### src/rtl/i2c_bus_watchdog.sv
// Stuck-bus watchdog for the CPLD I2C port: times SCL/SDA held low on the 1 ms tick,
// then runs 9-clock + STOP recovery with bounded retries and reports a sticky fault.
`timescale 1ns/1ps

module i2c_bus_watchdog #(
    parameter int unsigned TIMEOUT_TICKS = 1000,
    parameter int unsigned SCL_HALF      = 100,
    parameter int unsigned MAX_RETRY     = 3
) (
    input  logic       sys_clk,
    input  logic       sys_rst_n,
    input  logic       wd_en,
    input  logic       tick_1ms,
    input  logic       scl_in,
    input  logic       sda_in,
    input  logic       clr_fault,
    output logic       scl_oe,
    output logic       sda_oe,
    output logic       recover_busy,
    output logic       bus_fault,
    output logic [3:0] recover_cnt
);

    typedef enum logic [2:0] {
        IDLE,
        MONITOR,
        RECOVER_CLK,
        RECOVER_STOP,
        FAULT
    } state_e;

    localparam logic [15:0] TIMEOUT_C = 16'(TIMEOUT_TICKS);
    localparam logic [15:0] HALF_LAST = 16'(SCL_HALF - 1);
    localparam logic [3:0]  RETRY_C   = 4'(MAX_RETRY);

    state_e      state_q, state_d;
    logic        scl_meta_q, scl_s_q, scl_prev_q;
    logic        sda_meta_q, sda_s_q, sda_prev_q;
    logic [15:0] stuck_q, stuck_d;
    logic [15:0] half_q, half_d;
    logic [1:0]  phase_q, phase_d;
    logic [3:0]  bit_q, bit_d;
    logic [3:0]  retry_q, retry_d;
    logic [3:0]  rcnt_q, rcnt_d;
    logic        fault_q, fault_d;
    logic        scl_oe_q, scl_oe_d;
    logic        sda_oe_q, sda_oe_d;
    logic        busy_q, busy_d;

    logic        activity;
    logic        half_done;
    logic [3:0]  bit_next;
    logic [3:0]  retry_next;

    // Pins idle high, so the synchronizer resets to the released level
    always_ff @(posedge sys_clk or negedge sys_rst_n) begin
        if (!sys_rst_n) begin
            scl_meta_q <= 1'b1;
            scl_s_q    <= 1'b1;
            scl_prev_q <= 1'b1;
            sda_meta_q <= 1'b1;
            sda_s_q    <= 1'b1;
            sda_prev_q <= 1'b1;
        end else begin
            scl_meta_q <= scl_in;
            scl_s_q    <= scl_meta_q;
            scl_prev_q <= scl_s_q;
            sda_meta_q <= sda_in;
            sda_s_q    <= sda_meta_q;
            sda_prev_q <= sda_s_q;
        end
    end

    assign activity   = (scl_s_q != scl_prev_q) || (sda_s_q != sda_prev_q) || (scl_s_q && sda_s_q);
    assign half_done  = (half_q == HALF_LAST);
    assign bit_next   = bit_q + 4'd1;
    assign retry_next = retry_q + 4'd1;

    always_comb begin
        stuck_d = stuck_q;
        if (state_q != MONITOR || activity) begin
            stuck_d = '0;
        end else if (tick_1ms && stuck_q != 16'hFFFF) begin
            stuck_d = stuck_q + 16'd1;
        end
    end

    always_comb begin
        state_d = state_q;
        half_d  = half_q;
        phase_d = phase_q;
        bit_d   = bit_q;
        retry_d = retry_q;
        rcnt_d  = rcnt_q;
        fault_d = fault_q;

        case (state_q)
            IDLE: begin
                half_d  = '0;
                phase_d = '0;
                bit_d   = '0;
                retry_d = '0;
                if (wd_en) state_d = MONITOR;
            end
            MONITOR: begin
                if (stuck_q == TIMEOUT_C) begin
                    state_d = RECOVER_CLK;
                    half_d  = '0;
                    phase_d = '0;
                    bit_d   = '0;
                end
            end
            RECOVER_CLK: begin
                if (!half_done) begin
                    half_d = half_q + 16'd1;
                end else begin
                    half_d = '0;
                    if (phase_q == 2'd0) begin
                        phase_d = 2'd1;
                    end else begin
                        phase_d = 2'd0;
                        bit_d   = bit_next;
                        if (sda_s_q || bit_next == 4'd9) state_d = RECOVER_STOP;
                    end
                end
            end
            RECOVER_STOP: begin
                if (!half_done) begin
                    half_d = half_q + 16'd1;
                end else begin
                    half_d = '0;
                    if (phase_q != 2'd2) begin
                        phase_d = phase_q + 2'd1;
                    end else begin
                        phase_d = '0;
                        // Success is judged on the synced pins at the very end of phase C
                        if (scl_s_q && sda_s_q) begin
                            if (rcnt_q != 4'hF) rcnt_d = rcnt_q + 4'd1;
                            retry_d = '0;
                            state_d = MONITOR;
                        end else begin
                            retry_d = retry_next;
                            bit_d   = '0;
                            state_d = (retry_next == RETRY_C) ? FAULT : RECOVER_CLK;
                        end
                    end
                end
            end
            FAULT: begin
                if (clr_fault) begin
                    state_d = IDLE;
                    retry_d = '0;
                end
            end
            default: state_d = IDLE;
        endcase

        if (!wd_en) state_d = IDLE;

        if (state_d == FAULT && state_q != FAULT) begin
            fault_d = 1'b1;
        end else if (clr_fault) begin
            fault_d = 1'b0;
        end
    end

    // Outputs are decoded from the next state so they change on the same edge as the state
    always_comb begin
        busy_d   = (state_d == RECOVER_CLK) || (state_d == RECOVER_STOP);
        scl_oe_d = busy_d && (phase_d == 2'd0);
        sda_oe_d = (state_d == RECOVER_STOP) && (phase_d != 2'd2);
    end

    always_ff @(posedge sys_clk or negedge sys_rst_n) begin
        if (!sys_rst_n) begin
            state_q  <= IDLE;
            stuck_q  <= '0;
            half_q   <= '0;
            phase_q  <= '0;
            bit_q    <= '0;
            retry_q  <= '0;
            rcnt_q   <= '0;
            fault_q  <= 1'b0;
            scl_oe_q <= 1'b0;
            sda_oe_q <= 1'b0;
            busy_q   <= 1'b0;
        end else begin
            state_q  <= state_d;
            stuck_q  <= stuck_d;
            half_q   <= half_d;
            phase_q  <= phase_d;
            bit_q    <= bit_d;
            retry_q  <= retry_d;
            rcnt_q   <= rcnt_d;
            fault_q  <= fault_d;
            scl_oe_q <= scl_oe_d;
            sda_oe_q <= sda_oe_d;
            busy_q   <= busy_d;
        end
    end

    assign scl_oe       = scl_oe_q;
    assign sda_oe       = sda_oe_q;
    assign recover_busy = busy_q;
    assign bus_fault    = fault_q;
    assign recover_cnt  = rcnt_q;

endmodule

### config.mk
export PLATFORM = ihp-sg13g2
export DESIGN_NAME = i2c_bus_watchdog
export DESIGN_NICKNAME = d
export VERILOG_FILES = /design/src/rtl/i2c_bus_watchdog.sv
export SDC_FILE = /design/constraint.sdc
export NUM_CORES = 1
export LEC_CHECK = 0
export ABC_AREA = 0
export ABC_CLOCK_PERIOD_IN_PS = 4500
export BUFFER_PORTS_ARGS = -buffer_cell sg13g2_buf_2
export CORE_UTILIZATION = 65
export DETAILED_ROUTE_END_ITERATION = 8
export GPL_TIMING_DRIVEN = 0
export PLACE_DENSITY = 0.87
export SETUP_SLACK_MARGIN = 0.15
export SYNTH_ARGS = -nofsm -noshare
export SYNTH_HDL_FRONTEND = slang
export SYNTH_SLANG_ARGS = --single-unit
### constraint.sdc
create_clock -name sys_clk -period 4.5 [get_ports sys_clk]
set_clock_uncertainty 0.2 [all_clocks]
set_input_delay 0.225 -clock sys_clk [delete_from_list [all_inputs] [get_ports sys_clk]]
set_output_delay 0.225 -clock sys_clk [all_outputs]
set_load 0.005 [all_outputs]
==> flow_metrics.env, run 1 <==
export IMPL_dp_cells=362
export IMPL_cts_made_buffers=17
export IMPL_grt_pass1_vias=2579
export IMPL_dr_pass1_iters=4
export IMPL_fin_total_pwr_mw=1.16
export IMPL_hold_class="reg2reg"
export IMPL_die_width_um=127
export IMPL_max_slew_margin_pct=85.2
export IMPL_clkTransAtPathRegs_ns=0.03
export IMPL_drc_errors=0
export IMPL_drtIter0Drc=220
export IMPL_stdcell_area_um2=6300
export IMPL_fin_crit_sh_pct=44.7
export IMPL_routed_wl_um=9780
export IMPL_tightest_slew_ns=0.372
export IMPL_dr_total_vias=2641
export IMPL_cts_root_buffer="buf_4"
export IMPL_synth_top_cell_area_share_pct=51.6
export IMPL_gr_usage_all_layers_pct=9.02
export IMPL_yosysWarningCount=1
export IMPL_final_setup_tns_ns=0
export IMPL_drive_above_1_share_pct=10.7
export IMPL_insertion_delay_ns=0.33
export IMPL_nWellTaps=0
export IMPL_viasPerCell=6.72
export IMPL_rsz0062_at_grt="no"
export IMPL_postCtsSetupRepairBufs=0
export IMPL_synth_area_per_cell_um2=16.5
export IMPL_cp_required_ns=4.51
export IMPL_port_buffers=14
export IMPL_dieArea_um2=16100
export IMPL_ys_types=32
export IMPL_yosys_area_top_type="dfrbpq_1"
export IMPL_final_nets=396
export IMPL_clk_path_buf_depth=2
export IMPL_grt_pass1_wl_um=15900
export IMPL_reg2reg_to="bus_fault$_DFFE_PN0P_"
export IMPL_powerDensity_nw_per_um2=185
export IMPL_r2r_cells=7
export IMPL_final_cells=393
export IMPL_regToRegStartpoint="recover_busy$_DFF_PN0_"
export IMPL_drv_fanout=1
export IMPL_start_util_pct=69.1
export IMPL_cts_resized_gates=0
export IMPL_htreeDepth=4
export IMPL_syn_num_nets=340
export IMPL_crit_arrival_ns=2.02
export IMPL_critPathLaunch="recover_busy$_DFF_PN0_"
export IMPL_whs_path_depth=0
export IMPL_setup_ws_ns=2.49
export IMPL_finalHoldViolCount=0
export IMPL_crit_path_max_fanout=8
export IMPL_hold_path_endpoint="scl_prev_q$_DFF_PN1_"
export IMPL_power_leakage_nw=144
export IMPL_syn_area_um2=5500
export IMPL_violations="max-fanout violations"
export IMPL_syn_to_final_growth_pct=14.4
export IMPL_rows=23
export IMPL_postRouteAntennaNets=0
export IMPL_synthCells=333
export IMPL_start_kind="register"
export IMPL_fp_coreArea_um2=7970
export IMPL_gp_congestion=0.456
export IMPL_die_h_um=127
export IMPL_ys_seq_area_share_pct=51.6
export IMPL_endpoint_kind="register"
export IMPL_reg2reg_slack_ns=2.49
export IMPL_worstHoldStart="scl_s_q$_DFF_PN1_"
export IMPL_ys_seq_elements=58
export IMPL_status="finished with violations"
export IMPL_cts_sinks=58
export IMPL_dp_hpwl_um=6940
export IMPL_fmax_ghz=0.497
export IMPL_routedWlPerCell_um=24.9
export IMPL_placed_area_um2=5740
export IMPL_hold_buffers=8
export IMPL_grt_max_degree=17
export IMPL_fin_crit_ns=2.01
export IMPL_ir_drop_mv=1.38
export IMPL_num_io_pins=15
export IMPL_antenna_found_initial=0
export IMPL_n_antenna_cell=0
export IMPL_critPathKind="reg2reg"
export IMPL_gr_total_overflow=0
export IMPL_cts_tree="done"
export IMPL_maxSlewViolCount=0
export IMPL_pre_cts_slack_ns=2.74
export IMPL_finalSetupViolations=0
export IMPL_cap_violations=0
export IMPL_synth_area_top_cells="dfrbpq_1 (52%), nor2_1 (5.8%), xnor2_1 (4.7%)"
-- worst max path at each step --
stage | to | slack, ns | cells after the start
floorplan | bit_q[2]$_DFFE_PN0P_ | 3.02 | 6
global placement | scl_oe$_DFF_PN0_ | 2.84 | 6
detailed placement | sda_oe$_DFF_PN0_ | 2.74 | 7
CTS | bus_fault$_DFFE_PN0P_ | 2.60 | 7
global route | bus_fault$_DFFE_PN0P_ | 2.39 | 7
finish | bus_fault$_DFFE_PN0P_ | 2.49 | 7
-- worst max-delay path, cell delays in order, from the launching register on --
cell	delay, ns
dfrbpq_1	0.19
buf_1	0.17
nand3b_1	0.17
or2_1	0.19
nor4_2	0.31
nand4_1	0.17
o21ai_1	0.08
dlygate4sd3_1	0.41
-- area by class of cell --
type | count | area [um2]
fillers | 311 | 1670
multi-input cells | 245 | 2490
inverters | 26 | 142
repair buffers | 37 | 367
clock inverters | 6 | 32.7
clock buffers | 17 | 392
flip-flops and latches | 58 | 2840
plain buffers | 4 | 36.3
-- per-stage QoR --
stage,hold slack [ns],util [%]
6_report,0.0374,79.0
5_1_grt,0.0473,79.0
4_1_cts,0.0428,79.0
3_5_place_dp,-0.0135,72.0
3_3_place_gp,-0.0151,70.7
2_1_floorplan,-0.0164,-
-- cells in the mapped netlist, drive strengths merged --
| master | count |
|---|---|
| nand3b | 3 |
| a221oi | 1 |
| nor2b | 5 |
| a21oi | 17 |
| nand2 | 25 |
| and4 | 4 |
| nand4 | 17 |
| and2 | 6 |
| xor2 | 5 |
| mux2 | 2 |
| dfrbpq | 58 |
| nor4 | 11 |
| a21o | 6 |
| nor2 | 44 |
| nor3 | 20 |
| and3 | 2 |
| or2 | 5 |
| o21ai | 21 |
| buf | 4 |
| a22oi | 1 |
| xnor2 | 18 |
| or3 | 4 |
| or4 | 6 |
| inv | 26 |
| nand2b | 7 |
| nand3 | 15 |
-- cells by family (layout without fill, tap and decap cells) --
| group | Yosys count | in the layout | share of synthesized area (%) |
|---|---|---|---|
| AOI/OAI and AO/OA | 46 | 46 | 8.31 |
| buffers and inverters | 30 | 90 | 3.23 |
| xor gates and xnor gates | 23 | 23 | 6.06 |
| and+or+nand+nor | 174 | 174 | 30.1 |
| muxes | 2 | 2 | 0.659 |
| DFF | 58 | 58 | 51.6 |
-- layer usage --
| metal | global-route usage, % | wire, um | vias to the layer above |
|---|---|---|---|
| Metal1 | - | - | 1327 |
| Metal2 | 23.9 | 5160 | 1201 |
| Metal3 | 13.1 | 3910 | 110 |
| Metal4 | 0.353 | 685 | 3 |
| Metal5 | 0 | 22 | - |
-- state kept, by name (all words and copies together) (netlist names), 2 cells and up --
name / cells
state_q: 2
recover_cnt: 4
retry_q: 4
half_q: 16
bit_q: 4
stuck_q: 16
phase_q: 2
-- placed cells by master (no fill, tap or decap) --
master         count
a21o_1             6
a21oi_1           15
a21oi_2            2
a221oi_1           1
a22oi_1            1
and2_1             6
and3_1             2
and4_1             4
buf_1             18
buf_2             14
buf_4              2
buf_8             16
dfrbpq_1          58
dlygate4sd3_1      8
inv_1             32
mux2_1             2
nand2_1           24
nand2_2            1
nand2b_1           7
nand3_1           15
nand3b_1           3
nand4_1           17
nor2_1            44
nor2b_1            5
nor3_1            19
nor3_2             1
nor4_1             6
nor4_2             5
o21ai_1           21
or2_1              5
or3_1              3
or3_2              1
or4_1              6
xnor2_1           18
xor2_1             5
-- where the power goes --
part,internal [mW],switching [mW]
sequential,0.702,0.00410
combinational,0.0127,0.0214
clock,0.271,0.152
total,0.986,0.178
(Power assumes the default switching activity.)
==> inputs of run 2 (changes only) <==
ABC_CLOCK_PERIOD_IN_PS = 2100   (was 4500)
CORE_UTILIZATION = 60   (was 65)
PLACE_DENSITY = 0.81   (was 0.87)
clock period = 2.1 ns   (was 4.5 ns; I/O delays follow)
==> flow_metrics.env, run 2 (synthesized netlist as in run 1, its figures left out) <==
export IMPL_status="finished with violations"
export IMPL_violations="max-fanout violations"
export IMPL_start_util_pct=63.5
export IMPL_die_width_um=131
export IMPL_drtIter0Drc=115
export IMPL_syn_to_final_growth_pct=15.1
export IMPL_gp_congestion=0.465
export IMPL_dp_hpwl_um=6630
export IMPL_nWellTaps=0
export IMPL_final_cell_mix="dfrbpq_1 (58), nor2_1 (44), inv_1 (32)"
export IMPL_critPathKind="reg2reg"
export IMPL_endpoint_kind="register"
export IMPL_start_kind="register"
export IMPL_clkTransAtPathRegs_ns=0.03
export IMPL_num_io_pins=15
export IMPL_finalHoldViolCount=0
export IMPL_final_common_cell="dfrbpq_1"
export IMPL_tightest_slew_ns=0.324
export IMPL_reg_top3="half_q (16), stuck_q (16)"
export IMPL_final_setup_tns_ns=0
export IMPL_cts_resized_gates=0
export IMPL_whs_path_depth=0
export IMPL_powerDensity_nw_per_um2=392
export IMPL_dr_pass1_iters=4
export IMPL_rows=24
export IMPL_placed_area_um2=5730
export IMPL_crit_path_max_fanout=4
export IMPL_fin_crit_ns=1.81
export IMPL_fmax_ghz=0.551
export IMPL_drv_fanout=1
export IMPL_gr_total_overflow=0
export IMPL_n_antenna_cell=0
export IMPL_fp_coreArea_um2=8670
export IMPL_grt_pass1_wl_um=15300
export IMPL_dieArea_um2=17100
export IMPL_hold_class="reg2reg"
export IMPL_finalSetupViolations=0
export IMPL_max_slew_margin_pct=87.1
export IMPL_ir_drop_mv=5.44
export IMPL_dr_total_vias=2563
export IMPL_gr_usage_all_layers_pct=7.79
export IMPL_r2r_cells=6
export IMPL_insertion_delay_ns=0.33
export IMPL_routed_wl_um=8970
export IMPL_cts_sinks=58
export IMPL_viasPerCell=6.46
export IMPL_setup_ws_ns=0.286
export IMPL_whs_ns=0.0454
export IMPL_antenna_found_initial=0
export IMPL_routedWlPerCell_um=22.6
export IMPL_rsz0062_at_grt="no"
export IMPL_postRouteAntennaNets=0
export IMPL_clk_path_buf_depth=2
export IMPL_cts_made_buffers=17
export IMPL_power_leakage_nw=181
export IMPL_grt_pass1_vias=2605
export IMPL_num_fill_cells=382
export IMPL_fin_crit_sh_pct=86.4
export IMPL_drive_above_1_share_pct=10.8
export IMPL_htreeDepth=4
export IMPL_port_buffers=14
export IMPL_pre_cts_slack_ns=0.302
export IMPL_crit_arrival_ns=1.82
export IMPL_cap_violations=0
export IMPL_cts_root_buffer="buf_4"
export IMPL_cp_required_ns=2.11
export IMPL_maxSlewViolCount=0
export IMPL_final_nets=400
export IMPL_grt_max_degree=17
export IMPL_drc_errors=0
export IMPL_stdcell_area_um2=6340
export IMPL_die_h_um=131
export IMPL_cts_tree="done"
run 2: per-stage QoR:
step,power (mW),std cells,util (%)
finish,2.48,397,73.1
global route,2.56,397,73.1
CTS,2.50,393,72.8
detailed placement,1.59,361,66.2
global placement,1.58,347,65.0
floorplan,1.56,333,-
run 2: timing repair:
| item | CTS | global route |
|---|---|---|
| setup buffers | 0 | 4 |
| hold buffers | 9 | 0 |
| setup endpoints to repair | 0 | 4 |
| hold endpoints to repair | 25 | 0 |
run 2: where the power goes:
group	internal [mW]	switching, mW	total (mW)
Clock	0.580	0.316	0.896
Sequential	1.50	0.00878	1.51
Combinational	0.0290	0.0449	0.0740
run 2: layout make-up:
class                           instances  area [um2]  area share [%]
Timing Repair Buffer                   41         406            6.41
Multi-Input combinational cell        245        2490            39.2
Clock buffer                           17         392            6.19
Inverter                               26         142            2.23
Clock inverter                          6        32.7           0.515
Buffer                                  4        36.3           0.573
Sequential cell                        58        2840            44.8
run 2: critical path: stages, from the launching register on:
cell	delay, ns
dfrbpq_1	0.20
or4_1	0.24
or4_1	0.25
nor4_2	0.22
nand4_1	0.15
o21ai_1	0.06
dlygate4sd3_1	0.38
run 2: metal layers:
metal | global-route usage, % | wire length [um] | up-vias
Metal2 | 21.1 | 4850 | 1154
Metal3 | 11.3 | 3660 | 74
Metal1 | - | - | 1333
Metal4 | 0.0274 | 446 | 2
Metal5 | 0 | 16 | -
run 2: worst paths after layout:
path / start / endpoint / slack, ns
hold reg to reg: scl_s_q$_DFF_PN1_ / scl_prev_q$_DFF_PN1_ / 0.05
hold / removal: scl_s_q$_DFF_PN1_ / scl_prev_q$_DFF_PN1_ / 0.05
min in group asynchronous: sys_rst_n / bus_fault$_DFFE_PN0P_ / 0.33
setup / recovery: half_q[12]$_DFFE_PN0P_ / bus_fault$_DFFE_PN0P_ / 0.29
setup reg to reg: half_q[12]$_DFFE_PN0P_ / bus_fault$_DFFE_PN0P_ / 0.29
max in group asynchronous: sys_rst_n / stuck_q[1]$_DFFE_PN0P_ / 1.04
